==> src/rtl/r_rom_byte_link.sv <==
// Byte link between the R-ROM TileLink frontend and the FT232H FIFOs: serialises one read command
// frame, collects the little-endian response bytes and returns one word, with a dead-link timeout.

module r_rom_byte_lane #(
  parameter int LANE = 0,
  parameter int CW   = 4
) (
  input  logic          clk,
  input  logic          rst,
  input  logic          clr,
  input  logic          cap,
  input  logic [CW-1:0] recv,
  input  logic [7:0]    dout,
  output logic [7:0]    q
);
  always_ff @(posedge clk) begin
    if (rst || clr)                    q <= '0;
    else if (cap && recv == CW'(LANE)) q <= dout;
  end
endmodule

module r_rom_byte_link #(
  parameter int         ADDR_BYTES = 8,
  parameter int         DATA_BYTES = 8,
  parameter logic [7:0] CMD_READ   = 8'h01,
  parameter int         TIMEOUT    = 1024
) (
  input  logic                    clk,
  input  logic                    rst,
  input  logic                    req_valid,
  output logic                    req_ready,
  input  logic [8*ADDR_BYTES-1:0] req_addr,
  input  logic                    full,
  output logic                    wr_en,
  output logic [7:0]              din,
  input  logic                    empty,
  output logic                    rd_en,
  input  logic [7:0]              dout,
  output logic                    rsp_valid,
  input  logic                    rsp_ready,
  output logic [8*DATA_BYTES-1:0] rsp_data,
  output logic                    rsp_err
);
  localparam int FW = 8 * (ADDR_BYTES + 1);
  localparam int IW = $clog2(ADDR_BYTES + 2);
  localparam int CW = $clog2(DATA_BYTES + 1);
  localparam int TW = (TIMEOUT > 2) ? $clog2(TIMEOUT) : 1;
  localparam logic [IW-1:0] LAST_IDX  = IW'(ADDR_BYTES);
  localparam logic [CW-1:0] NBYTES    = CW'(DATA_BYTES);
  localparam logic [CW-1:0] LAST_RECV = CW'(DATA_BYTES - 1);
  localparam logic [TW-1:0] T_LAST    = TW'(TIMEOUT - 1);

  typedef enum logic [1:0] {IDLE, SEND, RECV, RESP} state_t;
  state_t state, state_nxt;

  logic [FW-1:0] frame;
  logic [IW-1:0] idx;
  logic [CW-1:0] issued, recv;
  logic [TW-1:0] tcnt;
  logic          pend, cap, last_cap, tmo, rd_recv, accept;
  logic [DATA_BYTES-1:0][7:0] data_q;

  // pend marks a RECV read whose byte shows up on dout this cycle
  assign cap      = (state == RECV) && pend;
  assign last_cap = cap && (recv == LAST_RECV);
  assign tmo      = (state == RECV) && (tcnt == T_LAST);
  assign accept   = (state == IDLE) && req_valid && req_ready;

  always_ff @(posedge clk) begin
    if (rst) state <= IDLE;
    else     state <= state_nxt;
  end

  always_comb begin
    state_nxt = state;
    case (state)
      IDLE:    if (accept)                     state_nxt = SEND;
      SEND:    if (wr_en && idx == LAST_IDX)   state_nxt = RECV;
      RECV:    if (last_cap || tmo)            state_nxt = RESP;
      RESP:    if (rsp_ready)                  state_nxt = IDLE;
      default:                                 state_nxt = IDLE;
    endcase
  end

  // outputs are forced quiet while rst is high so an abort is visible at once
  always_comb begin
    req_ready = 1'b0;
    wr_en     = 1'b0;
    din       = 8'h00;
    rd_en     = 1'b0;
    rd_recv   = 1'b0;
    rsp_valid = 1'b0;
    if (!rst) begin
      case (state)
        IDLE: begin
          req_ready = empty;
          rd_en     = !empty;
        end
        SEND: begin
          wr_en = !full;
          din   = full ? 8'h00 : frame[7:0];
        end
        RECV: begin
          // no new read in the timeout cycle: its byte would land after we left RECV
          rd_recv = !empty && (issued < NBYTES) && !tmo;
          rd_en   = rd_recv;
        end
        RESP:    rsp_valid = 1'b1;
        default: ;
      endcase
    end
  end

  always_ff @(posedge clk) begin
    if (rst) begin
      frame   <= '0;
      idx     <= '0;
      issued  <= '0;
      recv    <= '0;
      tcnt    <= '0;
      pend    <= 1'b0;
      rsp_err <= 1'b0;
    end else begin
      pend <= rd_recv;
      case (state)
        IDLE: if (accept) begin
          frame   <= {req_addr, CMD_READ};
          idx     <= '0;
          issued  <= '0;
          recv    <= '0;
          rsp_err <= 1'b0;
        end
        SEND: begin
          tcnt <= '0;
          if (wr_en) begin
            frame <= frame >> 8;
            idx   <= idx + 1'b1;
          end
        end
        RECV: begin
          if (rd_recv) issued <= issued + 1'b1;
          if (cap) begin
            recv <= recv + 1'b1;
            tcnt <= '0;
          end else begin
            tcnt <= tcnt + 1'b1;
          end
          if (state_nxt == RESP) rsp_err <= !last_cap;
        end
        default: ;
      endcase
    end
  end

  for (genvar k = 0; k < DATA_BYTES; k++) begin : g_lane
    r_rom_byte_lane #(.LANE(k), .CW(CW)) u_lane (
      .clk  (clk),
      .rst  (rst),
      .clr  (accept),
      .cap  (cap),
      .recv (recv),
      .dout (dout),
      .q    (data_q[k])
    );
  end

  assign rsp_data = data_q;
endmodule

==> config.mk <==
export PLATFORM = asap7
export DESIGN_NAME = r_rom_byte_link
export DESIGN_NICKNAME = d
export VERILOG_FILES = /design/src/rtl/r_rom_byte_link.sv
export SDC_FILE = /design/constraint.sdc
export NUM_CORES = 1
export LEC_CHECK = 0
export ABC_AREA = 1
export BUFFER_PORTS_ARGS = -buffer_cell BUFx4_ASAP7_75t_R
export CAP_MARGIN = 20
export CORE_AREA = 2 2 17.6 17.8
export CORNER = WC
export DETAILED_ROUTE_END_ITERATION = 10
export DIE_AREA = 0 0 19.6 19.8
export GPL_TIMING_DRIVEN = 1
export MAX_ROUTING_LAYER = M5
export PLACE_DENSITY = 0.78
export SLEW_MARGIN = 40
export SYNTH_ARGS = -nofsm -noshare
export SYNTH_HDL_FRONTEND = slang
export SYNTH_SLANG_ARGS = --single-unit
==> constraint.sdc <==
# times in ps, capacitances in fF
create_clock -name clk -period 440 [get_ports clk]
set_input_delay 88 -clock clk [delete_from_list [all_inputs] [get_ports clk]]
set_output_delay 88 -clock clk [all_outputs]
set_load 1 [all_outputs]
==> results.md, run 1 <==
* R2R depth at 11
* Hold EP: g_lane[5].u_lane.q[6]
* Register area share after synthesis at a little under two fifths
* Status: finished with violations
* Final hold vios at 0
* Residual DRC at 0
* Pwr dens at about 6700 mW/mm2
* Vias per cell at a little under 7
* DR iter-0 viols at 210
* WHS Path Cells at 3
* Synth Warn # at 1
* Post-layout min period at 515 ps
* Slew @ Worst Pin at 122 ps
* RSZ-0062 raised after global routing: true
* Die height at a little under 20 um
* Worst r2r src: state[1]
* Global-route usage over all layers at approximately a tenth
* Clock Latency Late Sink at between 100 and 150 ps
* Die Area at 388 um2
* Finished Layout Cells at between 1,000 and 1,500
* Worst Path Max Fanout at 9
* GRT overflow at 0
* Drt pass-1 iters at 3
* Clock Skew at between 10 and 15 ps
* Seq cells post-synth at 162
* Pleak at 2270 nW
* Cell Chain, Critical Path: INVx3, NOR2x2, AND3x1, BUFx6f, AND2x2, BUFx4
* Vias at approximately 8,900
* Starting Density at between 50% and 60%
* Area delta synth->final at 24.4%
* # rows at 57
* Failing checks: negative setup slack
* Top-area cell type share of the netlist area at between 30% and 40%
* Routed WL per cell at roughly 2.0 um
* Final period utilization at 117%
* Crit Path Class: flop to output port
* Crit path DAT at roughly 430 ps
* Worst EP required at between 300 and 400 ps
* ANT cells at 0
* Synth area leader: DFFHQNx1
* Top delay family on crit path: flip-flops
* Worst Hold Class: input port to flop
* Final setup violation count at between 60 and 70
* Num CTS Buffers at 17
* Clock Sinks at between 150 and 200
* Antenna-violating nets left at 0
* Number of distinct library cells after synthesis at 29
* Mapped Nets at 1,087
* Fmax at between 1500 and 2000 MHz
* Area of the core at between 200 and 250 um2
* CP bufs+invs at 3
* Max cap viols at 0
* CTS hold repair buffers at 0
* CP startpoint kind: flop
* R2r endpoint: frame[64]
* H-Tree Depth at 4
* Port bufs at about 150
* Normalized max-slew margin at between 60% and 70%
* Final Power at 1.04 mW
* I/O Pins at ~160
* Post-Route WL at approximately 2.6 mm
* Longest Clk Path Bufs at 2
* Cells after synthesis at approximately 1,000
* Crit. End Element: output port
* Synth Cell Area at approximately 120 um2
* Worst R2R Setup Slack at -24 ps
* First-pass GRT wire length at between 3 and 4 mm
* CTS tree: built
* Largest net degree at the start of global routing at 52
* Crit-path max cell delay at 106 ps
* Total Nets Final at roughly 1,300
* Critical Path Slowest Stage Cell: DFFHQNx1
* Vias in the first global route at between 8,000 and 9,000
* Peak VDD IR at 0.00307 V
* PnR worst setup slack at -75.0 ps
* Horiz. Die Dim at between 15 and 20 um
* Placed cells at 1,250
* Root buffer cell: BUFx4
* Final RePlAce weighted congestion at 0.632
* CTS clock-pin slew for the worst setup and hold paths at around 26 ps
* Layout cell share with drive strength beyond 1 at a little under a third
* Area contributors post-synth: DFFHQNx1 (38%), AOI21x1 (10%), OR3x1 (7.6%)
* Fin Setup TNS at -1433 ps
* DP HPWL at between 1.5 and 2 mm
* Worst hold start: dout[6]
* Pre-CTS setup slack at 11.4 ps
* Post-synth top flop: DFFHQNx1
* Max-slew violations at 0
* Post-synthesis average cell area at between 0.1 and 0.15 um2
* Fraction of registers with async set or reset after synthesis at 0%
-- flip-flops by register name, summed over array words and instances, names as in the netlist --
name	flops
state	2
issued	4
g_lane.u_lane.q	64
tcnt	10
idx	4
rsp_err	1
frame	72
recv	4
pend	1
-- Yosys cell counts, drive strengths merged (7+ instances only) --
master and count:
NOR2 107, AO21 73, AOI211 7, OR3 107, AND3 30, INV 108, BUF 80, OA211 10
OA21 36, DFFHQN 162, AOI21 111, AND2 25, OAI21 51, NAND2 91
-- repair_timing --
action                                  CTS  global route
gates resized for setup                   7            63
cloned                                    0             7
setup buffers                            13             8
pin swaps                                 8             2
endpoints found under the setup margin   14            99
-- kinds of logic after synthesis --
kind of cell           Yosys count  synth area share [%]
AND/OR/NAND/NOR                367                  26.6
AO/OA/AOI/OAI                  290                  25.7
buffers and inverters          188                  9.16
XOR/XNOR                         2                 0.260
flip-flops                     162                  38.3
-- layer usage --
layer	global-route usage, %	vias to the layer above	routed length [um]
M3	14.6	424	1200
M1	-	3651	-
M7	-	-	0
M4	2.75	116	222
M5	3.32	0	161
M6	-	0	0
M2	17.8	4758	1020
-- worst min-delay path: stages --
cell     delay, ps
BUFx4           39
OAI21x1         20
AOI21x1         13
-- layout make-up --
class                           count  area [um2]
Clock buffer                       19        3.88
Clock inverter                     13        2.26
Fill cell                        1221        85.0
Inverter                          108        4.83
Multi-Input combinational cell    659        65.4
Sequential cell                   162        47.2
Tap cell                          114        3.32
Timing Repair Buffer              235        26.6
-- worst max-delay path by stage --
| stage | from | end | cells after the start |
|---|---|---|---|
| after floorplan | state[1] | din[0] | 7 |
| final | state[1] | din[4] | 6 |
| after detailed placement | state[1] | g_lane[7].u_lane.q[2] | 7 |
| after global placement | state[1] | g_lane[7].u_lane.q[4] | 7 |
| after CTS | state[1] | din[7] | 6 |
| after global routing | state[1] | din[2] | 6 |
-- stage by stage --
| stage | instance area [um2] | hold WS, ps | utilization [%] |
|---|---|---|---|
| global placement | 141 | 77.4 | 59.0 |
| floorplan | 124 | 75.1 | - |
| detailed placement | 142 | 78.3 | 59.4 |
| finish | 154 | 13.1 | 64.4 |
| global route | 154 | 5.47 | 64.4 |
| CTS | 149 | 9.65 | 62.5 |
-- layout by cell type, fill, tap and decap left out, types with 3 or more instances in the layout --
cell type / instances
DFFHQNx1: 162
BUFx4: 155
AOI21x1: 111
OR3x1: 107
INVx1: 103
NOR2x1: 103
NAND2x1: 80
AO21x1: 73
OAI21x1: 51
OA21x2: 36
AND3x1: 30
BUFx2: 26
AND2x2: 23
BUFx6f: 19
BUFx10: 18
BUFx3: 17
BUFx12f: 13
NAND2x2: 11
OA211x2: 10
AOI211x1: 7
INVx5: 6
NOR2x2: 4
INVx3: 3
INVx2: 3
NAND3x1: 3
-- power breakdown --
part	total, mW	internal, mW	leakage, nW	switching [mW]
registers	0.401	0.385	412	0.0158
logic	0.324	0.145	1750	0.177
clock network	0.310	0.161	105	0.148
total	1.04	0.692	2270	0.341
Note: power is estimated with default switching activity, not from simulation.
==> run 2, diff against run 1 <==
--- a/config.mk
+++ b/config.mk
@@ -19,3 +19,4 @@
 export SYNTH_ARGS = -nofsm -noshare
 export SYNTH_HDL_FRONTEND = slang
 export SYNTH_SLANG_ARGS = --single-unit
+export TNS_END_PERCENT = 20
==> run 2 against run 1 <==
The run still ends with negative setup slack unresolved. Non-clock buffer count decreased by 10. Global-route usage about the same. Via count decreased by 0.89%. Final cell count decreased by 0.76%. Design area decreased by 1.6%.
==> results.md, run 2 (synthesis results as in run 1) <==
* WL M3 at 1.17 mm (-2.7%)
* Fmax at 1940 MHz (-0.11%)
* Global-route usage over all layers at 10.2% (-0.018 points)
* Port bufs at 154 (unchanged)
* Longest Clk Path Bufs at 2 (unchanged)
* Reg with most FFs: frame
* Switching Share at 33.2% (+0.20 points)
* Psw at 0.338 mW (-1.1%)
* Worst EP required at 352 ps (about the same)
* Post-layout min period at 516 ps (+0.547 ps)
* DR iter-0 viols at 214 (+1.9%)
* Length of routed wiring on M2 at 1.01 mm (-0.39%)
* CTS hold repair buffers at 0 (unchanged)
* # rows at 57 (unchanged)
* Final Power at 1.02 mW (-1.7%)
* Layout cell share with drive strength beyond 1 at 29.4% (-0.84 points)
* Worst Hold Class: input port to flop
* Clock Skew at 10.2 ps (+0.0774 ps)
* Die Area at 388 um2 (unchanged)
* R2R depth at 10 (-1)
* Crit. End Element: output port
* Horiz. Die Dim at 19.6 um (unchanged)
* Crit path DAT at 428 ps (about the same)
* GRT overflow at 0 (unchanged)
* Vias in the first global route at 8,111 (-0.16%)
* Largest net degree at the start of global routing at 52 (unchanged)
* DP HPWL at 1.89 mm (unchanged)
* Final hold vios at 0 (unchanged)
* I/O Pins at 155 (unchanged)
* Antenna-violating nets left at 0 (unchanged)
* Worst hold margin at 12.2 ps (-0.867 ps)
* Worst Path Max Fanout at 4 (-5)
* Crit Path Class: flop to output port
* Max-slew violations at 0 (unchanged)
* Commonest non-fill, non-tap cell in the layout: DFFHQNx1
* Most frequent cells in the layout: DFFHQNx1 (162), BUFx4 (156), AOI21x1 (111)
* CTS tree: built
* Drt pass-1 iters at 4 (+1)
* Pwr dens at 6740 mW/mm2 (about the same)
* Num CTS Buffers at 17 (unchanged)
* CTS clock-pin slew for the worst setup and hold paths at 26 ps (about the same)
* ANT cells at 0 (unchanged)
* Total Nets Final at 1,251 (-0.79%)
* Pre-CTS setup slack at 11.4 ps (unchanged)
* Highest metal used: M5
* Largest registers: frame: 72 flops, g_lane.u_lane.q: 64 flops, tcnt: 10 flops
* PnR worst setup slack at -75.5 ps (-0.547 ps)
* Root buffer cell: BUFx4
* Peak VDD IR at 0.00298 V (-3.0%)
* Residual DRC at 0 (unchanged)
* Cell-internal power at 0.678 mW (-1.9%)
* Area of the core at 239 um2 (unchanged)
* Vias at 8,869 (-0.89%)
* Clock Sinks at 162 (unchanged)
* Slew @ Worst Pin at 129 ps (+6.51 ps)
* RSZ-0062 raised after global routing: true
* M4 WL at 218 um (-1.8%)
* CP startpoint kind: flop
* Routed WL per cell at 1.97 um (-0.70%)
* WHS Path Cells at 3 (unchanged)
* Status: finished with violations
* Vias per cell at 6.82 (-0.13%)
* First-pass GRT wire length at 3.98 mm (-0.20%)
* Normalized max-slew margin at 59.8% (-2.0 points)
* Final RePlAce weighted congestion at 0.632 (unchanged)
* Final setup violation count at 79 (+18%)
* Max FFs per register at 72 (unchanged)
* H-Tree Depth at 4 (unchanged)
* Max cap viols at 0 (unchanged)
* Clock Latency Late Sink at 128 ps (about the same)
* Clk pwr share at 30.5% (+0.6 points)
* Failing checks: negative setup slack
* Sequential share of power at 39.4% (+0.6 points)
* Die height at 19.8 um (unchanged)
* Comb power frac at 30.1% (-1.2 points)
* Post-Route WL at 2.56 mm (-1.5%)
* Starting Density at 51.8% (unchanged)
* Area delta synth->final at 22.4%
* Final period utilization at 117% (+0.12 points)
* Pleak at 2180 nW (-3.9%)
==> run 2: repair_timing <==
action / in CTS / in global routing
gates cloned: 0 / 4
setup endpoints to repair: 14 / 96
setup buffers: 9 / 6
gates resized for setup: 8 / 38
pin swaps: 8 / 4
==> run 2: final cells by class <==
cell class | count | area, um2
inverters | 108 | 4.81
flip-flops and latches | 162 | 47.2
clock inverters | 13 | 2.26
clock buffers | 19 | 3.88
fillers | 1241 | 87.4
multi-input cells | 659 | 65.2
repair buffers | 225 | 24.4
well taps | 114 | 3.32
==> run 2: critical path: stages (launching register included) <==
cell	delay [ps]
DFFHQNx1	105
INVx3	31
NAND2x2	31
NOR2x1	28
NAND2x1	29
AO21x1	36
BUFx4	38
==> run 2: final timing paths <==
| path | startpoint | endpoint | slack, ps |
|---|---|---|---|
| hold / removal | dout[6] | g_lane[5].u_lane.q[6] | 12 |
| setup reg to reg | state[1] | frame[5] | -32 |
| hold reg to reg | frame[9] | frame[1] | 77 |
| setup / recovery | state[1] | rd_en | -76 |
==> run 2: power groups by stage <==
stage                     clock network [mW]  logic [mW]  registers, mW
after floorplan                            0       0.226          0.415
after global placement                     0       0.271          0.414
after detailed placement                   0       0.274          0.415
after CTS                              0.313       0.284          0.401
after global routing                   0.324       0.322          0.403
final                                  0.310       0.307          0.401
==> run 2: through the flow <==
stage	cell area [um2]	cells	utilization (%)	setup TNS (ps)
final	151	1300	63.4	-1916
after global routing	151	1300	63.4	-3241
after CTS	149	1291	62.4	-775
after detailed placement	142	1250	59.4	0
after global placement	141	1247	59.0	0
after floorplan	124	1009	-	0
==> run 2: routing by layer <==
metal / up-vias / track usage, %
M1: 3631 / -
M4: 118 / 2.75
M7: - / -
M3: 427 / 14.6
M6: 0 / -
M2: 4693 / 17.8
M5: 0 / 3.31
==> run 3, diff against run 2 <==
==> config.mk (replaced) <==
export PLATFORM = asap7
export DESIGN_NAME = r_rom_byte_link
export DESIGN_NICKNAME = d
export VERILOG_FILES = /design/src/rtl/r_rom_byte_link.sv
export SDC_FILE = /design/constraint.sdc
export NUM_CORES = 1
export LEC_CHECK = 0
export ABC_AREA = 1
export BUFFER_PORTS_ARGS = -buffer_cell BUFx2_ASAP7_75t_R
export CAP_MARGIN = 20
export CORE_AREA = 2 2 19.7 19.9
export CORNER = WC
export DETAILED_ROUTE_END_ITERATION = 10
export DIE_AREA = 0 0 21.7 21.9
export GPL_TIMING_DRIVEN = 1
export MAX_ROUTING_LAYER = M5
export PLACE_DENSITY = 0.64
export SLEW_MARGIN = 40
export SYNTH_ARGS = -nofsm -noshare
export SYNTH_HDL_FRONTEND = slang
export SYNTH_SLANG_ARGS = --single-unit
export TNS_END_PERCENT = 1
==> run 3 against run 2 <==
Die area increased by 22%. Non-clock buffer count increased by 4. Largest power group unchanged. Total power decreased by 0.35%. Combinational power decreased by 6%. Clock-buffer cell count increased by 5. Via count decreased by 1.3%. The flow still finishes with violations (negative setup slack). Sequential power about the same.
==> results.md, run 3 (synthesis results as in run 1) <==
* Root buffer cell: BUFx4
* Clock Latency Late Sink at 125 ps (-3 ps)
* Worst R2R Setup Slack at -33 ps (about the same)
* Normalized max-slew margin at 47.6% (-12 points)
* Layout cell share with drive strength beyond 1 at 29.7% (+0.24 points)
* Largest registers: frame: 72 flops, g_lane.u_lane.q: 64 flops, tcnt: 10 flops
* DR iter-0 viols at 187 (-13%)
* Post-layout min period at 507 ps (-8.28 ps)
* Sequential share of power at 39.5% (about the same)
* CP startpoint kind: flop
* Area delta synth->final at 18.8%
* GRT overflow at 0 (unchanged)
* First-pass GRT wire length at 4.25 mm (+6.7%)
* Fillers at 1,636 (+32%)
* I/O Pins at 155 (unchanged)
* Post-Route WL at 2.72 mm (+6.2%)
* Commonest non-fill, non-tap cell in the layout: BUFx2
* Max FFs per register at 72 (unchanged)
* Final setup violation count at 65 (-18%)
* Pleak at 1970 nW (-9.6%)
* Util after Layout at 47.5% (-16 points)
* Most frequent CP cell: BUFx3
* Failing checks: negative setup slack
* H-Tree Depth at 4 (unchanged)
* Vias at 8,751 (-1.3%)
* Longest Clk Path Bufs at 2 (unchanged)
* DP HPWL at 2.00 mm (+5.3%)
* Area of the core at 309 um2 (+30%)
* Num CTS Buffers at 17 (unchanged)
* Global-route usage over all layers at 9.00% (-1.2 points)
* Fin Setup TNS at -2140 ps (-224 ps)
* Post-route cell area at 147 um2 (-3.0%)
* Crit Path Class: flop to output port
* Most frequent cells in the layout: BUFx2 (181), DFFHQNx1 (161), AOI21x1 (111)
* Largest net degree at the start of global routing at 56 (+7.7%)
* Vias per cell at 6.63 (-2.8%)
* Die height at 21.9 um (+11%)
* FF+latch area at 47.3 um2 (about the same)
* Final period utilization at 115% (-1.9 points)
* Starting Density at 40.0% (-12 points)
* CTS tree: built
* Max-slew violations at 0 (unchanged)
* Peak VDD IR at 0.00263 V (-12%)
* Clock Skew at 8.25 ps (-1.98 ps)
* Crit-path max cell delay at 101 ps (-4 ps)
* # rows at 65 (+14%)
* ANT cells at 0 (unchanged)
* Final RePlAce weighted congestion at 0.558 (-12%)
* Total Nets Final at 1,255 (+0.32%)
* Length of routed wiring on M2 at 1.11 mm (+9.1%)
* WL M3 at 1.24 mm (+6.4%)
* Slew @ Worst Pin at 168 ps (+39.0 ps)
* Drt pass-1 iters at 4 (unchanged)
* Psw at 0.321 mW (-4.8%)
* Crit. End Element: output port
* Pwr dens at 6920 mW/mm2 (+2.7%)
* PnR worst setup slack at -67.3 ps (+8.28 ps)
* Status: finished with violations
* Placed cells at 1,267 (+1.4%)
* DP Area at 138 um2 (-2.9%)
* Cell Chain, Critical Path: BUFx6f, INVx5, NAND2x2, OR3x1, BUFx3, NOR2x1, BUFx3
* Clock Sinks at 162 (unchanged)
* Switching Share at 31.7% (-1.5 points)
* Max cap viols at 0 (unchanged)
* Die Area at 475 um2 (+22%)
* CTS clock-pin slew for the worst setup and hold paths at 25 ps (about the same)
* Antenna-violating nets left at 0 (unchanged)
* Multi-input logic area at 65.2 um2 (unchanged)
* Port bufs at 154 (unchanged)
* Horiz. Die Dim at 21.7 um (+11%)
* Reg with most FFs: frame
* Comb power frac at 28.4% (-1.7 points)
* Cell-internal power at 0.691 mW (+1.9%)
* Fmax at 1970 MHz (+1.6%)
* M4 WL at 243 um (+11%)
* Final hold vios at 0 (unchanged)
* Residual DRC at 0 (unchanged)
* RSZ-0062 raised after global routing: true
* Critical Path Slowest Stage Cell: DFFHQNx2
* Clk pwr share at 32.1% (+1.6 points)
* Pre-CTS setup slack at -4.91 ps (-16.3 ps)
* Worst EP required at 352 ps (about the same)
* Routed WL per cell at 2.06 um (+4.6%)
* Vias in the first global route at 8,051 (-0.74%)
* Crit path DAT at 419 ps (-8 ps)
* Worst Hold Class: input port to flop
* Worst Path Max Fanout at 3 (-1)
* Finished Layout Cells at 1,320 (+1.5%)
run 3: path summary, 6_finish.rpt:
| kind | start | end | depth (start not counted) |
|---|---|---|---|
| max | state[0] | din[7] | 7 |
| min | dout[6] | g_lane[5].u_lane.q[6] | 3 |
| max reg2reg | state[1] | idx[3] | 9 |
| min reg2reg | g_lane[5].u_lane.q[2] | g_lane[5].u_lane.q[2] | 1 |
run 3: final cells by class:
type,count,share of cell area [%]
Tap cell,130,2.59
Multi-Input combinational cell,659,44.5
Inverter,108,3.31
Sequential cell,162,32.2
Clock buffer,24,3.35
Timing Repair Buffer,229,13.3
Clock inverter,8,0.756
run 3: metrics by stage:
step / hold slack [ps] / power, mW
2_1_floorplan: 75.1 / 0.641
3_3_place_gp: 77.2 / 0.682
3_5_place_dp: 78.8 / 0.684
4_1_cts: 3.70 / 1.02
5_1_grt: 2.92 / 1.05
6_report: 8.28 / 1.01
run 3: power groups by stage:
| stage | Clock [mW] | Combinational, mW | Sequential (mW) |
|---|---|---|---|
| floorplan | 0 | 0.226 | 0.415 |
| global placement | 0 | 0.268 | 0.415 |
| detailed placement | 0 | 0.269 | 0.415 |
| CTS | 0.330 | 0.285 | 0.401 |
| global route | 0.341 | 0.304 | 0.402 |
| finish | 0.326 | 0.288 | 0.401 |
run 3: worst max-delay path: cells and delay by family, from the launching register on:
family	cells	cell delay [ps]
buffers and inverters	4	117
DFF	1	101
and+or+nand+nor	3	75
run 3: what timing repair did:
action                                  CTS  global route
setup buffers                            15             2
resized for setup                        22            10
hold buffers                              1             0
pin swaps                                 6             5
endpoints found under the hold margin     2             0
cloned                                    1             0
endpoints found under the setup margin   16            99
run 3: per-layer routing:
layer	share of wire (%)	up-vias	GRT usage (%)
M1	-	3639	-
M2	41	4591	15.9
M3	46	406	12.8
M4	8.9	115	2.81
M5	4.8	0	2.39
M6	0	0	-
M7	0	-	-
